[src/rtl/pipe_funnel_out.sv]
// -----------------------------------------------------------------------------
// pipe_funnel_out
//
// Width-narrowing drain stage that sits directly downstream of a FIFO "out"
// interface. Each FIFO entry is one packet: HDR_WIDTH-bit header in the low
// bits and PAYLOAD_WIDTH-bit payload above it. Each entry is dequeued and
// captured, then emitted as one header beat followed by N payload beats of
// DATA_WIDTH bits. N is header[LEN_BITS-1:0], clamped to WORDS.
//
// When the last beat of a packet fires and the next entry is already
// available, the next entry is reloaded in the same cycle. This keeps the
// output port fully busy while upstream has data.
//
// Ports
//   clk           in   clock; all state updates on the rising edge
//   rst           in   synchronous, active-high reset
//   in_first      in   head entry of the upstream FIFO {payload, header}
//   in_first_rdy  in   in_first is valid
//   in_deq_rdy    in   upstream permits a dequeue
//   in_deq_ena    out  dequeue the head entry this cycle
//   out_enq_v     out  beat data; bit DATA_WIDTH is the last-beat flag
//   out_enq_rdy   in   downstream can accept a beat
//   out_enq_ena   out  a beat transfers this cycle
// -----------------------------------------------------------------------------
module pipe_funnel_out #(
  parameter int DATA_WIDTH    = 32,
  parameter int HDR_WIDTH     = 16,
  parameter int PAYLOAD_WIDTH = 128,
  parameter int LEN_BITS      = 3
) (
  input  logic                               clk,
  input  logic                               rst,
  input  logic [HDR_WIDTH+PAYLOAD_WIDTH-1:0] in_first,
  input  logic                               in_first_rdy,
  input  logic                               in_deq_rdy,
  output logic                               in_deq_ena,
  output logic [DATA_WIDTH:0]                out_enq_v,
  input  logic                               out_enq_rdy,
  output logic                               out_enq_ena
);

  localparam int WORDS   = PAYLOAD_WIDTH / DATA_WIDTH;
  localparam int ENTRY_W = HDR_WIDTH + PAYLOAD_WIDTH;
  localparam int WIDX_W  = (WORDS > 1) ? $clog2(WORDS) : 1;

  typedef enum logic {
    IDLE = 1'b0,
    BUSY = 1'b1
  } state_e;

  state_e               state_q, state_d;
  logic [ENTRY_W-1:0]   buf_q, buf_d;
  logic [LEN_BITS-1:0]  cnt_q, cnt_d;
  logic [LEN_BITS-1:0]  last_idx_q, last_idx_d;

  logic                 in_avail;
  logic                 at_last;
  logic                 load;
  logic [LEN_BITS-1:0]  in_len;
  logic [LEN_BITS-1:0]  in_len_clamped;
  logic [WORDS-1:0][DATA_WIDTH-1:0] pay_words;
  logic [WIDX_W-1:0]    word_idx;

  assign in_avail       = in_deq_rdy & in_first_rdy;
  assign in_len         = in_first[LEN_BITS-1:0];
  assign in_len_clamped = (in_len > LEN_BITS'(WORDS)) ? LEN_BITS'(WORDS) : in_len;
  assign at_last        = (cnt_q == last_idx_q);

  // Payload as an array of output words; word 0 holds the payload LSBs.
  assign pay_words = buf_q[ENTRY_W-1:HDR_WIDTH];
  // Beat 0 is the header, so payload word k goes out on beat k+1.
  assign word_idx  = WIDX_W'(cnt_q - LEN_BITS'(1));

  // Handshake and next-state logic.
  always_comb begin
    // NOTE: every signal assigned here gets a default first, so no path
    // through the case statement can leave one unassigned and infer a latch.
    in_deq_ena  = 1'b0;
    out_enq_ena = 1'b0;
    load        = 1'b0;
    state_d     = state_q;
    buf_d       = buf_q;
    cnt_d       = cnt_q;
    last_idx_d  = last_idx_q;

    case (state_q)
      IDLE: begin
        if (in_avail) begin
          in_deq_ena = 1'b1;
          load       = 1'b1;
        end
      end
      BUSY: begin
        out_enq_ena = out_enq_rdy;
        if (out_enq_rdy) begin
          if (!at_last) begin
            cnt_d = cnt_q + LEN_BITS'(1);
          end else if (in_avail) begin
            // Reload on the last beat. This is the only place where
            // out_enq_rdy reaches in_deq_ena combinationally.
            in_deq_ena = 1'b1;
            load       = 1'b1;
          end else begin
            state_d = IDLE;
          end
        end
      end
      default: state_d = IDLE;
    endcase

    if (load) begin
      buf_d      = in_first;
      cnt_d      = '0;
      last_idx_d = in_len_clamped;
      state_d    = BUSY;
    end

    // Reset wins over any fire in the same cycle.
    if (rst) begin
      in_deq_ena  = 1'b0;
      out_enq_ena = 1'b0;
    end
  end

  // Beat data: zero-extended header on beat 0, then payload words.
  // The port reads as zero whenever no packet is being emitted.
  always_comb begin
    out_enq_v = '0;
    if (state_q == BUSY && !rst) begin
      out_enq_v[DATA_WIDTH]     = at_last;
      out_enq_v[DATA_WIDTH-1:0] = (cnt_q == '0) ? DATA_WIDTH'(buf_q[HDR_WIDTH-1:0])
                                                : pay_words[word_idx];
    end
  end

  always_ff @(posedge clk) begin
    // NOTE: the packet buffer is a plain register, not a memory, and it is
    // cleared on reset so its contents are never stale after reset.
    if (rst) begin
      state_q    <= IDLE;
      buf_q      <= '0;
      cnt_q      <= '0;
      last_idx_q <= '0;
    end else begin
      // NOTE: state registers use non-blocking assignments, so every flop
      // samples values from before the edge, whatever the statement order.
      state_q    <= state_d;
      buf_q      <= buf_d;
      cnt_q      <= cnt_d;
      last_idx_q <= last_idx_d;
    end
  end

endmodule

[config.mk]
export PLATFORM = ihp-sg13g2
export DESIGN_NAME = pipe_funnel_out
export DESIGN_NICKNAME = d
export VERILOG_FILES = /design/src/rtl/pipe_funnel_out.sv
export SDC_FILE = /design/constraint.sdc
export NUM_CORES = 1
export LEC_CHECK = 0
export ABC_AREA = 1
export BUFFER_PORTS_ARGS = -buffer_cell sg13g2_buf_2
export CORE_MARGIN = 25
export CORE_UTILIZATION = 49
export DETAILED_ROUTE_END_ITERATION = 16
export GPL_ROUTABILITY_DRIVEN = 0
export HOLD_SLACK_MARGIN = 0.12
export PLACE_DENSITY = 0.74
export SYNTH_ARGS = -nofsm -noshare
export SYNTH_HDL_FRONTEND = slang
export SYNTH_SLANG_ARGS = --single-unit
[constraint.sdc]
create_clock -name clk -period 2.46 [get_ports clk]
set_input_delay 0.246 -clock clk [delete_from_list [all_inputs] [get_ports clk]]
set_output_delay 0.246 -clock clk [all_outputs]
set_load 0.05 [all_outputs]
==> metrics <==
Vias/cell=5.761; TritonCTS Buffers=49; vias in the first global route=8896; Synth warnings=1; largest net degree at the start of global routing=17; Post-Syn Instances=928; Die Span Y=221.7 um; Crit. End Element=primary output; P&R area growth vs syn=46.57%; ANT nets after route=0; post-route DRC violation count=0; Detailed Routing Iterations Pass 1=4; DR iter-0 viols=624; worst path arrival time=1920 ps; syn_area_per_cell=15.57 um^2; Post-Syn Area=14450 um^2; fmax=about 0.46 GHz; post-synth top area share=50.85%; fraction of layout cells with a size suffix above 1=15.71%; outcome=finished, violations left; Routed WL per cell=about 27 um; final worst-path cycle share=~88%; CTS tree=done; Final Hold Viols=0; Min Clock Period, post-route=2162 ps; final setup fails=0; Synth cell types=21; Multi-input gate area=5937 um^2; clock-pin slew on the worst setup and hold paths=30 ps; Final #Nets=1650; Max Cap Viol=0; Worst Path Max Fanout=8; most common cell in the netlist=nand2_1; Crit path largest cell delay=between 200 and 250 ps; Crit Path Class=reg -> out; n_diodes=0; Critical Path RT=2210 ps; Yosys top cell by area=dfrbpq_1; highest-delay cell along the critical path=buf_1; routed via count=8693; register area=7348 um^2; CTS resizes=0; Max VDD drop=5971 uV; synth cell count leaders=nand2_1, dfrbpq_1, nand3_1; Final Power=between 6 and 7 mW; Initial Util=49.72%; core area=29070 um^2; setup TNS=0 ps; initial antenna violation count=0; # rows=45; pwr dens=~320 nW/um^2; type of the most critical hold path=in -> reg; CP most frequent cell=buf_1; synth top area cells=dfrbpq_1, nand4_1, nand2_1; Lkg Pwr=653.7 nW; Total GRT Usage=10.85%; Die ar.=49170 um^2; Ports=roughly 180; CP Launch Type=flip-flop; Max Slew Vio Count=0; ys flop type=dfrbpq_1; Filler cells=1309; failing checks=fanout limit; WL final=40190 um; Post-DP HPWL=30100 um; first-pass GRT wire length=just over 60000 um; GR Overflow Total=0; I/O Buffers=roughly 180; Root Driver=buf_8; Yosys reg bits=150; Max-slew headroom=89.55%; clock skew=between 10 and 15 ps; flop2flop setup slack=650 ps; H-tree depth=5; Least-Margin Pin Slew=262.0 ps; tap cells=0; register area share after synthesis=50.85%; CTS Sinks=150; Chip Width=approximately 220 um; max-fanout violation count=1; RSZ-0062 raised after global routing=no; Worst-Skew Late Latency=about 370 ps; Max clock buf depth=3; crit path cell chain=buf_1 > nand2_1 > inv_1 > buf_1 > buf_1 > a22oi_1 > nor2_1 > buf_2
-- sequential cells by signal (all words and copies together) (netlist names) --
| signal | count |
|---|---|
| buf_q | 144 |
| cnt_q | 3 |
| last_idx_q | 2 |
| state_q | 1 |
-- logic make-up after synthesis --
kind of cell	count (synthesis)	share of synthesized area, %
XOR/XNOR	7	0.7031
other	1	0.05022
AND/OR/NAND/NOR	529	32.80
flip-flops	150	50.85
buffers and inverters	127	8.023
AO/OA/AOI/OAI	114	7.575
-- worst paths after layout --
check | start | endpoint | cells after the start
max reg2reg | cnt_q[1]$_SDFFE_PP0P_ | buf_q[131]$_SDFFE_PP0P_ | 10
min | out_enq_rdy | cnt_q[2]$_SDFFE_PP0P_ | 5
max | cnt_q[1]$_SDFFE_PP0P_ | out_enq_v[11] | 8
min reg2reg | buf_q[47]$_SDFFE_PP0P_ | buf_q[47]$_SDFFE_PP0P_ | 2
-- per-layer routing --
| layer | share of wire (%) | vias up | GRT usage, % | wire length [um] |
|---|---|---|---|---|
| Metal1 | - | 4458 | - | - |
| Metal2 | 51 | 3947 | 26.96 | 20470 |
| Metal3 | 44 | 288 | 17.29 | 17820 |
| Metal4 | 4.7 | 0 | 0.2264 | 1894 |
| Metal5 | 0 | - | 0 | 0 |
-- per-stage QoR --
stage          setup WS [ps]  instance area (um^2)  cells  util (%)  hold slack, ps
6_report               298.0                 21180   1509     72.87           215.6
5_1_grt                182.7                 21180   1509     72.87           212.2
4_1_cts                348.8                 21180   1509     72.87           186.8
3_5_place_dp           689.6                 17240   1304     59.31           289.1
3_3_place_gp           764.8                 17240   1304     59.31           287.6
2_1_floorplan           1052                 15530   1077         -           272.5
-- where the power goes --
part | internal (mW) | switching, mW | total [mW]
registers | 3.45 | 0.0468 | 3.50
clock network | 1.94 | 0.864 | 2.80
logic | 0.274 | 0.269 | 0.543
total | 5.67 | 1.18 | 6.85
-- worst max-delay path: cells and delay by family (launching register included) --
family,cells,cell delay [ps]
flip-flops,1,190
AO/OA/AOI/OAI,1,140
AND/OR/NAND/NOR,2,260
buffers and inverters,5,950
-- area by class of cell --
type	instances	share of cell area (%)
Inverter	24	0.6339
Clock inverter	10	0.2570
Clock buffer	49	7.101
Timing Repair Buffer	476	24.15
Tie cell	150	5.140
Multi-Input combinational cell	650	28.03
Sequential cell	150	34.69
-- timing repair --
item | in CTS | in global routing
setup buffers | 0 | 0
endpoints found under the hold margin | 147 | 0
hold buffers | 146 | 0
-- placed cells by master, fill, tap and decap left out, drive strengths merged --
master / netlist / final
nand4: 147 / 147
o21ai: 61 / 61
xnor2: 5 / 5
nand3b: 15 / 15
tiehi: 1 / 150
buf: 103 / 379
nand2: 190 / 190
nand2b: 3 / 3
nand3: 150 / 150
a22oi: 34 / 34
xor2: 2 / 2
nor2: 22 / 22
dlygate4sd3: 0 / 146
inv: 24 / 34
dfrbpq: 150 / 150
a21oi: 19 / 19
nor2b: 2 / 2
Power figures use the tool's default switching activity.
